--- config.mk ---
export PLATFORM = asap7
export DESIGN_NAME = btn_pulse_shaper
export DESIGN_NICKNAME = d
export VERILOG_FILES = /design/src/rtl/btn_pulse_shaper.sv
export SDC_FILE = /design/constraint.sdc
export NUM_CORES = 1
export LEC_CHECK = 0
export BUFFER_PORTS_ARGS = -buffer_cell BUFx2_ASAP7_75t_R
export CORE_UTILIZATION = 38
export CORNER = TC
export CTS_CLUSTER_SIZE = 8
export DETAILED_ROUTE_END_ITERATION = 8
export GPL_TIMING_DRIVEN = 1
export SKIP_LAST_GASP = 1
export SYNTH_ARGS = -nofsm -noshare
export SYNTH_HDL_FRONTEND = slang
export SYNTH_SLANG_ARGS = --single-unit
--- constraint.sdc ---
# times in ps, capacitances in fF
create_clock -name CLK -period 310 [get_ports CLK]
set_input_delay 15.5 -clock CLK [delete_from_list [all_inputs] [get_ports CLK]]
set_output_delay 15.5 -clock CLK [all_outputs]
set_load 2 [all_outputs]
--- src/rtl/btn_pulse_shaper.sv ---
// rtl/btn_pulse_shaper.sv - synchronize, debounce and pulse-shape an active-low push button
module btn_pulse_shaper #(
    parameter int DB_CYCLES = 4,
    parameter int CNT_W     = 16
) (
    input  logic CLK,
    input  logic RST,
    input  logic btn_n,
    output logic pulse_out,
    output logic pressed
);

    typedef enum logic [2:0] {
        IDLE       = 3'd0,
        PRESS_DB   = 3'd1,
        PULSE      = 3'd2,
        HELD       = 3'd3,
        RELEASE_DB = 3'd4
    } state_t;

    // Last debounce count before a level is accepted; the counter never goes past it.
    localparam logic [CNT_W-1:0] CNT_MAX = CNT_W'(DB_CYCLES - 1);

    state_t           state;
    state_t           state_nxt;
    logic [CNT_W-1:0] cnt;
    logic [CNT_W-1:0] cnt_nxt;
    logic             s1;
    logic             s2;
    logic             btn_s;

    assign btn_s = s2;

    // Two-flop synchronizer; inverts so that 1 means pressed, resets to released.
    always_ff @(posedge CLK) begin
        if (!RST) begin
            s1 <= 1'b0;
            s2 <= 1'b0;
        end else begin
            s1 <= ~btn_n;
            s2 <= s1;
        end
    end

    // State, debounce counter and registered outputs decoded from the next state.
    always_ff @(posedge CLK) begin
        if (!RST) begin
            state     <= IDLE;
            cnt       <= '0;
            pulse_out <= 1'b0;
            pressed   <= 1'b0;
        end else begin
            state     <= state_nxt;
            cnt       <= cnt_nxt;
            pulse_out <= (state_nxt == PULSE);
            pressed   <= (state_nxt == PULSE) || (state_nxt == HELD) ||
                         (state_nxt == RELEASE_DB);
        end
    end

    // Debounce transitions: a level must persist DB_CYCLES samples inside a DB state.
    always_comb begin
        state_nxt = state;
        cnt_nxt   = cnt;
        case (state)
            IDLE: begin
                if (btn_s) begin
                    state_nxt = PRESS_DB;
                    cnt_nxt   = '0;
                end
            end
            PRESS_DB: begin
                if (!btn_s) begin
                    state_nxt = IDLE;
                    cnt_nxt   = '0;
                end else if (cnt == CNT_MAX) begin
                    state_nxt = PULSE;
                    cnt_nxt   = '0;
                end else begin
                    cnt_nxt = cnt + CNT_W'(1);
                end
            end
            PULSE: begin
                state_nxt = HELD;
                cnt_nxt   = '0;
            end
            HELD: begin
                if (!btn_s) begin
                    state_nxt = RELEASE_DB;
                    cnt_nxt   = '0;
                end
            end
            RELEASE_DB: begin
                if (btn_s) begin
                    state_nxt = HELD;
                    cnt_nxt   = '0;
                end else if (cnt == CNT_MAX) begin
                    state_nxt = IDLE;
                    cnt_nxt   = '0;
                end else begin
                    cnt_nxt = cnt + CNT_W'(1);
                end
            end
            default: begin
                state_nxt = IDLE;
                cnt_nxt   = '0;
            end
        endcase
    end

endmodule

# After elaboration in Yosys (flattened, before gate mapping)
# Index checks and enable logic that the tools add are counted.
totals:
  regBits: 23
  elab_cells: 35
  out_inout_bits: 2
  input_bits: 3
classes:
  n_eq_ne: 10
  bitwise: 1
  mux: 13
  n_reduce_logical: 4
  n_addsub: 1
ops:
  columns: ["op", "n"]
  rows:
  - ["16-bit two-way mux", 5]
  - ["16-bit case mux with 4 select lines", 1]
  - ["3-bit two-way mux", 6]
  - ["16-bit by 1-bit adder with 16-bit output, second input constant", 1]
  - ["16-bit by 2-bit == test with 1-bit output, second input constant", 1]
  - ["3-bit case mux with 5 select lines", 1]
  - ["3-bit by 2-bit == test with 1-bit output, second input constant", 4]
  - ["3-bit == test, second input constant", 2]
  - ["2-bit != test, second input constant", 2]
  - ["3-bit by 1-bit == test with 1-bit output, second input constant", 1]
  - ["3-bit logical NOT", 1]
  - ["1-bit logical OR", 2]
  - ["2-bit AND reduction", 1]
  - ["1-bit NOT", 1]

# Longest topological paths before layout
# Gate-level depths: netlist of run 1.
logic_depth:
  depth_word: 7
  depth_mapped: 7
  mapped_depth_nobuf: 5

# Worst setup path before layout of run 1
# Ideal clock, no wire load.
synth_path:
  path_kind: "register to register"
  startpoint: "register cnt[0]"
  endpoint: "register cnt[14]"
  required_time_ps: 303.2
  path_buffers: 0
  period_less_slack_ps: 280.6
  setup_slack_ps: 29.4
  setup_ps: 6.8
  arrival_ps: 273.9
  path_stages_with_launch: 6
  cell_sequence: "DFFHQNx1 OR4x2 OR5x1 OR3x1 OA31x2 OA211x2"
synth_between:
  elab_chain_len: 4
  elab_cells_between_ends: 6
  cone_classes: "add/sub: 1; eq/ne: 1; mux: 4"
synth_lines:
  columns: ["item", "line_no", "rtl"]
  rows:
  - ["start: declaration", "26", "logic [CNT_W-1:0] cnt;"]
  - ["start signal: assignment", "54", "cnt <= cnt_nxt;"]
  - ["16-bit by 1-bit adder with 16-bit output / 16-bit by 2-bit == test with 1-bit output (equally long branches)", null, null]
  - ["16-bit two-way mux *", "76, 97", null]
  - ["16-bit two-way mux, on equally long branches", "94, 73", null]
  - ["16-bit case mux with 4 select lines *", "65", "case (state)"]
# Every way passes the cells marked *; elsewhere a longest branch is shown, timed or not.
# A chain may end at the register's enable or synchronous reset.

# Worst setup path after layout of run 1
layout_path:
  startpoint: "register s2 (netlist: btn_s)"
  endpoint: "register cnt[15]"
layout_between:
  elab_chain_len: 2
  elab_cells_between_ends: 6
  cone_classes: "eq/ne: 2; mux: 3; reduce/logical: 1"
layout_lines:
  columns: ["item", "line_no", "rtl"]
  rows:
  - ["start: declaration", "29", "logic s2;"]
  - ["start signal: assignment", "38", "s2 <= 1'b0;"]
  - ["start signal: assignment", "41", "s2 <= s1;"]
  - ["16-bit two-way mux (tied with other cells)", "94", "if (btn_s) begin"]
  - ["16-bit case mux with 4 select lines / 2-bit AND reduction (equally long branches)", null, null]
# Parallel ways exist; a longest one is shown, timed or not.

==> impl_results.md, run 1 <==
- Outcome: completed
- Worst R2R Setup Slack: 20 ps
- Maximum operating frequency: 3.45 GHz
- Switching fraction of total power: 0.211
- TritonRoute pass-1 iters: 3
- Non-filler instance count after layout: 204
- Source of the worst hold timing path: RST
- Routing usage on M2: 0.110
- CTS Sinks: 23
- Internal Dissipation: 0.000132 W
- Top cells by count, synth: DFFHQNx1_ASAP7_75t_R (23), INVx1_ASAP7_75t_R (17), AND4x1_ASAP7_75t_R (14)
- Overflow after GRT: 0
- Number of nets still failing antenna checks after routing: 0
- Static leakage power: 19.5 nW
- Total power per unit cell area: 8190 nW/um^2
- Maximum clock path buffer count: 2
- Routed wirelength normalized by instance count: 1.43 microns
- Pin count of the biggest net entering global routing: 27
- Number of cell rows: 25
- Overall die area: 78.0 sq um
- Type of the most critical hold path: input port to flip-flop
- H-tree depth reported by CTS: 1
- Growth of design area from synthesis to finish: 15.4%
- Count of synthesis-stage warnings from yosys: 1
- Number of maximum-capacitance violations: 0
- Max transition margin: 0.722
- CTS tree: built
- Overall routing resource usage: 0.0476
- Endpoint arrival time on the critical path: 327 ps
- Synth Net Count: 146
- Final count of negative-setup-slack endpoints: 0
- Number of vias after detailed routing: 1265
- Cts bufs inserted: 3
- Count of buffers inserted at the top-level ports: 4
- Summed negative setup slack over all endpoints: 0 ps
- GR M4 Demand/Resource: 0.0176
- Final-stage net count: 158
- Share of synthesized area occupied by flip-flops and latches: 0.378
- Final worst path period share: 0.935
- Antenna cells: 0
- Data required time at the worst endpoint: 347 ps
- Effective utilization at floorplan: 0.386
- Time the final worst path needs with I/O delays and setup: 290 ps
- Worst-path clk slew: 45 ps
- Wire length of the first global-routing pass: 488 microns
- Critical Path Start: btn_s
- Path type of the worst setup path: flip-flop to flip-flop
- Detailed Route Iter0 Violations: 27
- Number of buffers inserted by post-CTS setup repair: 0
- Critical Path Source Type: flip-flop
- Worst Max-Slew Pin Slew: 89.0 ps
- Number of register bits inferred by synthesis: 23
- Hold Path Stages: 2
- Placer Congestion: 0.500
- Share of post-route cells with drive strength above 1: 0.292
- Synthesized cell area: 17.7 sq um
- Top FF cell, synth: DFFHQNx1_ASAP7_75t_R
- Sequential Power Share: 0.527
- Die height: 8.83 microns
- Worst reg-to-reg path cell count: 5
- Mean area per synthesized cell: 0.124 sq um
- Synth top area cells: DFFHQNx1_ASAP7_75t_R (38%), AND4x1_ASAP7_75t_R (8.1%), AND2x2_ASAP7_75t_R (4.9%)
- Post-CTS Hold Buffers: 2
- Max Clock Skew: 6.38 ps
- Aggregate routed wire length: 292 microns
- Maximum fanout along the worst path: 12
- Setup repair after global routing missed its margin: no
- Global-route track usage on M3: 0.0948
- Number of global-route vias before repair: 1147
- Share of total power in combinational logic: 0.048
- Gates resized, CTS repair: 0
- Gate count of the mapped netlist: 143
- Core area: 45.9 sq um
- Final max-slew violation count: 0
- Final Hold Vio Count: 0
- HPWL Detailed: 207 microns
- Area of all placed cells without fillers: 20.5 sq um
- Cell at the root of the clock tree: BUFx2_ASAP7_75t_R
- Part of the power in the clock network: 0.425
- Peak supply drop: 0.00326 V
- Area after detailed placement: 19.7 sq um
- Worst flop-to-flop path startpoint: btn_s
- X dimension of the die: 8.83 microns
- Top-level I/O count: 5
- Fraction of registers with async set or reset after synthesis: 0
- Number of cells after detailed placement: 198
- Sw power: 0.0000353 W
- Largest area contributor in the synthesized netlist: DFFHQNx1_ASAP7_75t_R
- Most utilized layer in the global route result: M2
- Dominant cell by count in the synthesized netlist: DFFHQNx1_ASAP7_75t_R
- Kind of end point of the critical path: flip-flop
- Area share of the largest cell type after synthesis: 0.378
- Drt drc: 0
- Number of vias per cell: 6.20
- Number of different library cells in the post-synthesis netlist: 24
- Clock latency on the worst-skew pair: 51 ps
-- state kept, by name, summed over array words and instances, names as in the netlist --
signal and flops:
cnt 16, state 3, btn_s 1, pressed 1, pulse_out 1, s1 1
-- through the flow --
step	setup slack, ps	util	hold WS (ps)	total power (W)
finish	20.3	0.445	6.97	0.000168
floorplan	29.4	-	25.1	0.0000990
global route	9.65	0.445	6.67	0.000171
global placement	26.4	0.428	42.8	0.0000999
detailed placement	24.3	0.428	43.1	0.000100
CTS	21.7	0.445	5.83	0.000169
-- cells in the final DEF, fill, tap and decap left out, drive strengths merged, types with 2 or more instances in the layout --
| master | count |
|---|---|
| OA211 | 4 |
| AND4 | 14 |
| BUF | 17 |
| OR4 | 7 |
| AO21 | 4 |
| OAI21 | 2 |
| DFFHQN | 23 |
| AND3 | 9 |
| NOR2 | 6 |
| INV | 17 |
| NOR3 | 2 |
| AND5 | 3 |
| OA21 | 8 |
| AND2 | 10 |
| OR5 | 2 |
| NAND2 | 8 |
| AO32 | 3 |
| OR3 | 10 |
-- final timing paths --
kind	end
setup / recovery	cnt[15]
hold / removal	cnt[12]
setup reg to reg	cnt[15]
hold reg to reg	btn_s
-- power by group through the flow --
stage,clock (W),sequential (W),combinational [W]
5_1_grt,0.0000741,0.0000883,0.00000844
2_1_floorplan,0,0.0000920,0.00000703
3_5_place_dp,0,0.0000923,0.00000770
3_3_place_gp,0,0.0000923,0.00000757
4_1_cts,0.0000723,0.0000883,0.00000810
6_report,0.0000712,0.0000883,0.00000805
-- area by class of cell --
cell class	count	area [sq um]
Clock buffer	4	0.656
Timing Repair Buffer	13	1.05
Inverter	17	0.744
Fill cell	233	25.5
Tap cell	50	1.46
Sequential cell	23	6.71
Multi-Input combinational cell	97	9.84
-- cell families (layout without fill, tap and decap cells) --
family | Yosys count | count (layout) | synth area share
XOR/XNOR | 2 | 2 | 0.0181
AO/OA/AOI/OAI | 22 | 22 | 0.137
AND/OR/NAND/NOR | 73 | 73 | 0.400
buffers and inverters | 23 | 34 | 0.0666
flip-flops | 23 | 23 | 0.378
-- layer usage --
layer  wire (microns)  part of all wire  up-vias
M3                140              0.48       54
M1                  -                 -      539
M7                  0                 0        -
M5                  3             0.010        0
M2                129              0.44      666
M4                 19             0.065        6
M6                  0                 0        0
-- critical path, cell delays in order (launching register included) --
cell,delay [ps]
DFFHQNx1_ASAP7_75t_R,85
INVx1_ASAP7_75t_R,27
AND2x2_ASAP7_75t_R,26
AO32x1_ASAP7_75t_R,38
AO21x1_ASAP7_75t_R,57
AND4x1_ASAP7_75t_R,42
(Power assumes the default switching activity.)
==> inputs of run 2 (changes only) <==
--- a/config.mk
+++ b/config.mk
@@ -10,7 +10,7 @@
 export CORNER = TC
 export CTS_CLUSTER_SIZE = 8
 export DETAILED_ROUTE_END_ITERATION = 8
-export GPL_TIMING_DRIVEN = 1
+export GPL_TIMING_DRIVEN = 0
 export SKIP_LAST_GASP = 1
 export SYNTH_ARGS = -nofsm -noshare
 export SYNTH_HDL_FRONTEND = slang
==> run 2 against run 1 <==
Combinational power grew 20%. Largest power group unchanged. Via count up 3.5%. Clock skew decreased by 1.4 ps. Count of clock-buffer cells in the layout did not move. Core utilization shrank 0.73 points. Wire length is 6.5% higher. Non-clock buffer count did not move. Register-to-register slack got worse by 12 ps. Maximum frequency fell by 4.1%. Sequential power hardly changed. First-iteration DRC count rose by 7.4%.
==> impl_results.md, run 2 (synthesis results as in run 1) <==
- Kind of end point of the critical path: flip-flop
- Placer Congestion: 0.516 (+3.1%)
- Share of post-route cells with drive strength above 1: 0.292 (unchanged)
- Cell at the root of the clock tree: BUFx2_ASAP7_75t_R
- Static leakage power: 18.3 nW (-6.1%)
- CTS Sinks: 23 (unchanged)
- Most common cell after layout, fill and taps aside: DFFHQNx1_ASAP7_75t_R
- Aggregate routed wire length: 311 microns (+6.5%)
- Top-level I/O count: 5 (unchanged)
- X dimension of the die: 8.83 microns (unchanged)
- Drt drc: 0 (unchanged)
- Largest register FFs: 16 (unchanged)
- Count of buffers inserted at the top-level ports: 4 (unchanged)
- Post-Place Worst Slack: 15.3 ps (-9.07 ps)
- Total power per unit cell area: 7410 nW/um^2 (-9.5%)
- Worst-path clk slew: 42 ps (-3 ps)
- Wire length of the first global-routing pass: 523 microns (+7.2%)
- Post-route worst setup slack: 7.86 ps (-12.4 ps)
- Routed wire length on M3: 156 microns (+11%)
- Commonest cells after routing, fill and taps aside: DFFHQNx1_ASAP7_75t_R (23), INVx1_ASAP7_75t_R (17), BUFx2_ASAP7_75t_R (16)
- Final Hold Vio Count: 0 (unchanged)
- CTS tree: built
- Data required time at the worst endpoint: 360 ps (+13 ps)
- Endpoint arrival time on the critical path: 352 ps (+25 ps)
- Number of cell rows: 25 (unchanged)
- Final worst path period share: 0.975 (+0.0400)
- Final max-slew violation count: 0 (unchanged)
- Worst-path cell with the longest stage delay: DFFHQNx1_ASAP7_75t_R
- Routed wirelength normalized by instance count: 1.52 microns (+6.5%)
- Cell-by-cell trace of the critical path: OR4x2, OR5x1, OR3x1, OA31x2, OA211x2
- Detailed Route Iter0 Violations: 29 (+7.4%)
- Largest regs: cnt (16), state (3)
- Worst Max-Slew Pin Slew: 61.1 ps (-27.9 ps)
- TritonRoute pass-1 iters: 2 (-1)
- Gates resized, CTS repair: 0 (unchanged)
- Peak supply drop: 0.00185 V (-43%)
- Antenna cells: 0 (unchanged)
- Number of global-route vias before repair: 1199 (+4.5%)
- Core area: 45.9 sq um (unchanged)
- Maximum operating frequency: 3.31 GHz (-4.1%)
- Number of maximum-capacitance violations: 0 (unchanged)
- Maximum fanout along the worst path: 8 (-4)
- Overall die area: 78.0 sq um (unchanged)
- Overflow after GRT: 0 (unchanged)
- Final hold slack: 10.3 ps (+3.31 ps)
- Max Clock Skew: 4.94 ps (-1.44 ps)
- H-tree depth reported by CTS: 1 (unchanged)
- Post-CTS Hold Buffers: 3 (+1)
- Type of the most critical hold path: input port to flip-flop
- Setup repair after global routing missed its margin: no
- Largest reg by FF count: cnt
- Length of routed M4 wiring: 21 microns (+11%)
- Number of nets still failing antenna checks after routing: 0 (unchanged)
- Growth of design area from synthesis to finish: 13.5%
- Outcome: completed
- Final count of negative-setup-slack endpoints: 0 (unchanged)
- Overall routing resource usage: 0.0517 (+0.00403)
- Number of vias per cell: 6.42 (+3.5%)
- Die height: 8.83 microns (unchanged)
- Critical Path Source Type: flip-flop
- HPWL Detailed: 222 microns (+7.6%)
- Time the final worst path needs with I/O delays and setup: 302 ps (+12.4 ps)
- Effective utilization at floorplan: 0.386 (unchanged)
- Cts bufs inserted: 3 (unchanged)
- Highest cell delay on the worst timing path: 77 ps (-8 ps)
- Clock latency on the worst-skew pair: 50 ps (about the same)
- Number of vias after detailed routing: 1309 (+3.5%)
- Pin count of the biggest net entering global routing: 14 (-48%)
- DRT M2 WL: 129 microns (unchanged)
- Number of buffers inserted by post-CTS setup repair: 0 (unchanged)
- Final-stage net count: 158 (unchanged)
- Summed negative setup slack over all endpoints: 0 ps (unchanged)
- Maximum clock path buffer count: 2 (unchanged)
- Path type of the worst setup path: flip-flop to flip-flop
- Max transition margin: 0.809 (+0.0872)
[run 2: layout make-up]
type / instances / area [sq um]
tap: 50 / 1.46
inverter: 17 / 0.744
clock buffer: 4 / 0.423
sequential: 23 / 6.71
timing repair buffer: 7 / 0.510
buffer: 6 / 0.437
fill: 251 / 25.8
multi-input combinational: 97 / 9.84
[run 2: metal layers]
layer  global-route usage  share of wire  up-vias
M1                      -              -      539
M2                  0.121           0.41      703
M3                  0.104           0.50       60
M4                 0.0117          0.068        7
M5                 0.0117         0.0096        0
M6                      0              0        0
M7                      0              0        -
[run 2: per-stage QoR]
stage	utilization	total power, W	std cells	cell area (sq um)
2_1_floorplan	-	0.0000990	143	17.7
5_1_grt	0.438	0.000153	204	20.1
4_1_cts	0.438	0.000150	204	20.1
3_5_place_dp	0.424	0.000101	197	19.5
6_report	0.438	0.000149	204	20.1
3_3_place_gp	0.424	0.000101	197	19.5
[run 2: path summary, 6_finish.rpt]
check / start / endpoint / slack [ps] / cells past startpoint
setup reg to reg: cnt[0] / cnt[14] / 8 / 5
setup / recovery: cnt[0] / cnt[14] / 8 / 5
hold / removal: RST / pulse_out / 10 / 3
hold reg to reg: s1 / btn_s / 61 / 2
[run 2: critical path, delay by kind of cell, from the launching register on]
kind            cells  cell delay [ps]
flops               1               77
simple gates        3              165
compound gates      2               59
[run 2: power by group]
| part | total [W] | switching, W | internal (W) |
|---|---|---|---|
| clock | 0.0000514 | 0.0000279 | 0.0000235 |
| combinational | 0.00000964 | 0.00000599 | 0.00000364 |
| sequential | 0.0000880 | 0.000000533 | 0.0000874 |
==> inputs of run 3 (changes only) <==
==> constraint.sdc (replaced) <==
# times in ps, capacitances in fF
create_clock -name CLK -period 260 [get_ports CLK]
set_input_delay 13 -clock CLK [delete_from_list [all_inputs] [get_ports CLK]]
set_output_delay 13 -clock CLK [all_outputs]
set_load 2 [all_outputs]
==> run 3 against run 2 <==
The flow now finishes with violations (setup timing). Non-clock buffer count rose by 20. Worst hold slack better by 0.075 ps. Register-to-register slack got worse by 14 ps. Core utilization rose by 4.9 points. Maximum frequency grew 14%. Wire length is 8.7% higher. Via count grew 7.0%. Cell count up 9.8%. Clock power is 18% higher. Worst setup slack lost 14 ps. First-iteration DRC count unchanged. Count of clock-buffer cells in the layout unchanged. Critical path type unchanged.
==> impl_results.md, run 3 (synthesis results as in run 1) <==
- Number of vias per cell: 6.25 (-2.5%)
- Number of vias after detailed routing: 1401 (+7.0%)
- Switching fraction of total power: 0.228 (-0.00287)
- Share of post-route cells with drive strength above 1: 0.385 (+0.0928)
- Final worst path period share: 1.02 (+0.0486)
- Final Hold Vio Count: 0 (unchanged)
- CTS tree: built
- Share of total power in combinational logic: 0.086 (+0.021)
- Part of the power in the clock network: 0.336 (-0.009)
- Kind of end point of the critical path: flip-flop
- Setup repair after global routing missed its margin: yes
- Failing checks: setup timing
- Hold Path Stages: 3 (unchanged)
- Post-route worst setup slack: -6.05 ps (-13.9 ps)
- Max Clock Skew: 4.78 ps (-0.161 ps)
- Worst Max-Slew Pin Slew: 51.6 ps (-9.59 ps)
- Cts bufs inserted: 3 (unchanged)
- Overall routing resource usage: 0.0555 (+0.00382)
- Routed wire length on M3: 175 microns (+12%)
- Path type of the worst setup path: flip-flop to flip-flop
- Final max-slew violation count: 0 (unchanged)
- Top-level I/O count: 5 (unchanged)
- Core area: 45.9 sq um (unchanged)
- Final-stage net count: 178 (+13%)
- Sw power: 0.0000413 W (+20%)
- Largest register FFs: 16 (unchanged)
- Pin count of the biggest net entering global routing: 14 (unchanged)
- Time the final worst path needs with I/O delays and setup: 266 ps (-36.1 ps)
- Largest reg by FF count: cnt
- Worst flop-to-flop path startpoint: cnt[0]
- H-tree depth reported by CTS: 1 (unchanged)
- Number of nets still failing antenna checks after routing: 0 (unchanged)
- Cell at the root of the clock tree: BUFx2_ASAP7_75t_R
- HPWL Detailed: 220 microns (-0.94%)
- Worst reg-to-reg path cell count: 5 (unchanged)
- Drt drc: 0 (unchanged)
- Number of cells after detailed placement: 197 (unchanged)
- Commonest cells after routing, fill and taps aside: DFFHQNx1_ASAP7_75t_R (23), BUFx3_ASAP7_75t_R (18), INVx1_ASAP7_75t_R (17)
- Total power per unit cell area: 8100 nW/um^2 (+9.4%)
- Maximum fanout along the worst path: 4 (-4)
- Most common cell after layout, fill and taps aside: DFFHQNx1_ASAP7_75t_R
- Sequential Power Share: 0.579 (-0.011)
- Peak supply drop: 0.00197 V (+6.5%)
- Placer Congestion: 0.512 (-0.66%)
- Non-filler instance count after layout: 224 (+9.8%)
- Routed wirelength normalized by instance count: 1.51 microns (-1.0%)
- Maximum operating frequency: 3.76 GHz (+14%)
- Growth of design area from synthesis to finish: 26.1%
- Aggregate routed wire length: 338 microns (+8.7%)
- Data required time at the worst endpoint: 314 ps (-45 ps)
- Endpoint arrival time on the critical path: 320 ps (-32 ps)
- Antenna cells: 0 (unchanged)
- Worst-path clk slew: 41 ps (about the same)
- Source of the worst hold timing path: RST
- Wire length of the first global-routing pass: 556 microns (+6.3%)
- Util after Layout: 0.487 (+0.0486)
- Number of maximum-capacitance violations: 0 (unchanged)
- TritonRoute pass-1 iters: 2 (unchanged)
- Max transition margin: 0.839 (+0.0300)
- Critical Path Start: cnt[0]
- Internal Dissipation: 0.000140 W (+22%)
- DRT M2 WL: 139 microns (+7.8%)
- Area after detailed placement: 19.5 sq um (about the same)
- Outcome: finished, violations left
- Number of cell rows: 25 (unchanged)
- Effective utilization at floorplan: 0.386 (unchanged)
- Largest regs: cnt (16), state (3)
- Static leakage power: 23.3 nW (+27%)
- Overflow after GRT: 0 (unchanged)
- Overall die area: 78.0 sq um (unchanged)
- Type of the most critical hold path: input port to flip-flop
- Area of all placed cells without fillers: 22.4 sq um (+11%)
- Final count of negative-setup-slack endpoints: 2 (+2)
- CTS Sinks: 23 (unchanged)
- Length of routed M4 wiring: 20 microns (-4.8%)
- Detailed Route Iter0 Violations: 29 (unchanged)
- Maximum clock path buffer count: 2 (unchanged)
- Die height: 8.83 microns (unchanged)
- Critical Path Source Type: flip-flop
- X dimension of the die: 8.83 microns (unchanged)
- Number of global-route vias before repair: 1280 (+6.8%)
- Clock latency on the worst-skew pair: 50 ps (about the same)
- Count of buffers inserted at the top-level ports: 4 (unchanged)
run 3: cell types whose count changed in the layout (fill, tap and decap cells not counted):
cell	change
AO21x1_ASAP7_75t_R	-1
AO21x2_ASAP7_75t_R	+1
BUFx2_ASAP7_75t_R	-3
BUFx3_ASAP7_75t_R	+18
BUFx6f_ASAP7_75t_R	+5
NAND3x1_ASAP7_75t_R	-1
NAND3x2_ASAP7_75t_R	+1
run 3: through the flow:
step                      power [W]  hold WS (ps)  worst slack, ps  TNS (ps)
after floorplan            0.000118          22.6            -15.1     -38.2
after global placement     0.000120          40.7            -27.5      -238
after detailed placement   0.000121          41.0            -29.1      -245
after CTS                  0.000182          8.68            -12.3     -35.4
after global routing       0.000186          7.60            -9.76     -43.1
final                      0.000181          10.4            -6.05     -7.44
run 3: layout make-up:
cell class	instances	area, sq um
Fill cell	236	23.6
Multi-Input combinational cell	97	9.99
Sequential cell	23	6.71
Timing Repair Buffer	27	2.38
Tap cell	50	1.46
Inverter	17	0.744
Buffer	6	0.656
Clock buffer	4	0.423
run 3: final timing paths:
check                    to  slack, ps
setup / recovery    cnt[14]         -6
hold / removal    pulse_out         10
hold reg to reg       btn_s         59
setup reg to reg    cnt[14]         -6
run 3: worst max-delay path, stage by stage, from the launching register on:
cell and delay, ps:
DFFHQNx1_ASAP7_75t_R 65, OR4x2_ASAP7_75t_R 56, OR5x1_ASAP7_75t_R 50, OR3x1_ASAP7_75t_R 40, OA31x2_ASAP7_75t_R 27, OA211x2_ASAP7_75t_R 31
run 3: layer usage:
layer,share of wire,global-route usage,up-vias
M4,0.059,0.0186,4
M1,-,-,578
M3,0.52,0.118,64
M2,0.41,0.121,755
M5,0.0089,0.00837,0
M7,0,0,-
M6,0,0,0
run 3: power groups by stage:
stage | clock, W | combinational, W | sequential (W)
floorplan | 0 | 0.00000852 | 0.000110
global placement | 0 | 0.0000107 | 0.000110
detailed placement | 0 | 0.0000109 | 0.000110
CTS | 0.0000626 | 0.0000142 | 0.000105
global route | 0.0000650 | 0.0000161 | 0.000105
finish | 0.0000608 | 0.0000155 | 0.000105
run 3: timing repair:
action                     CTS  global route
setup buffers               12             8
pin swaps                    6             7
setup endpoints to repair   11            11
hold buffers                 3             0
gates resized for setup      6             3
hold endpoints to repair     2             0
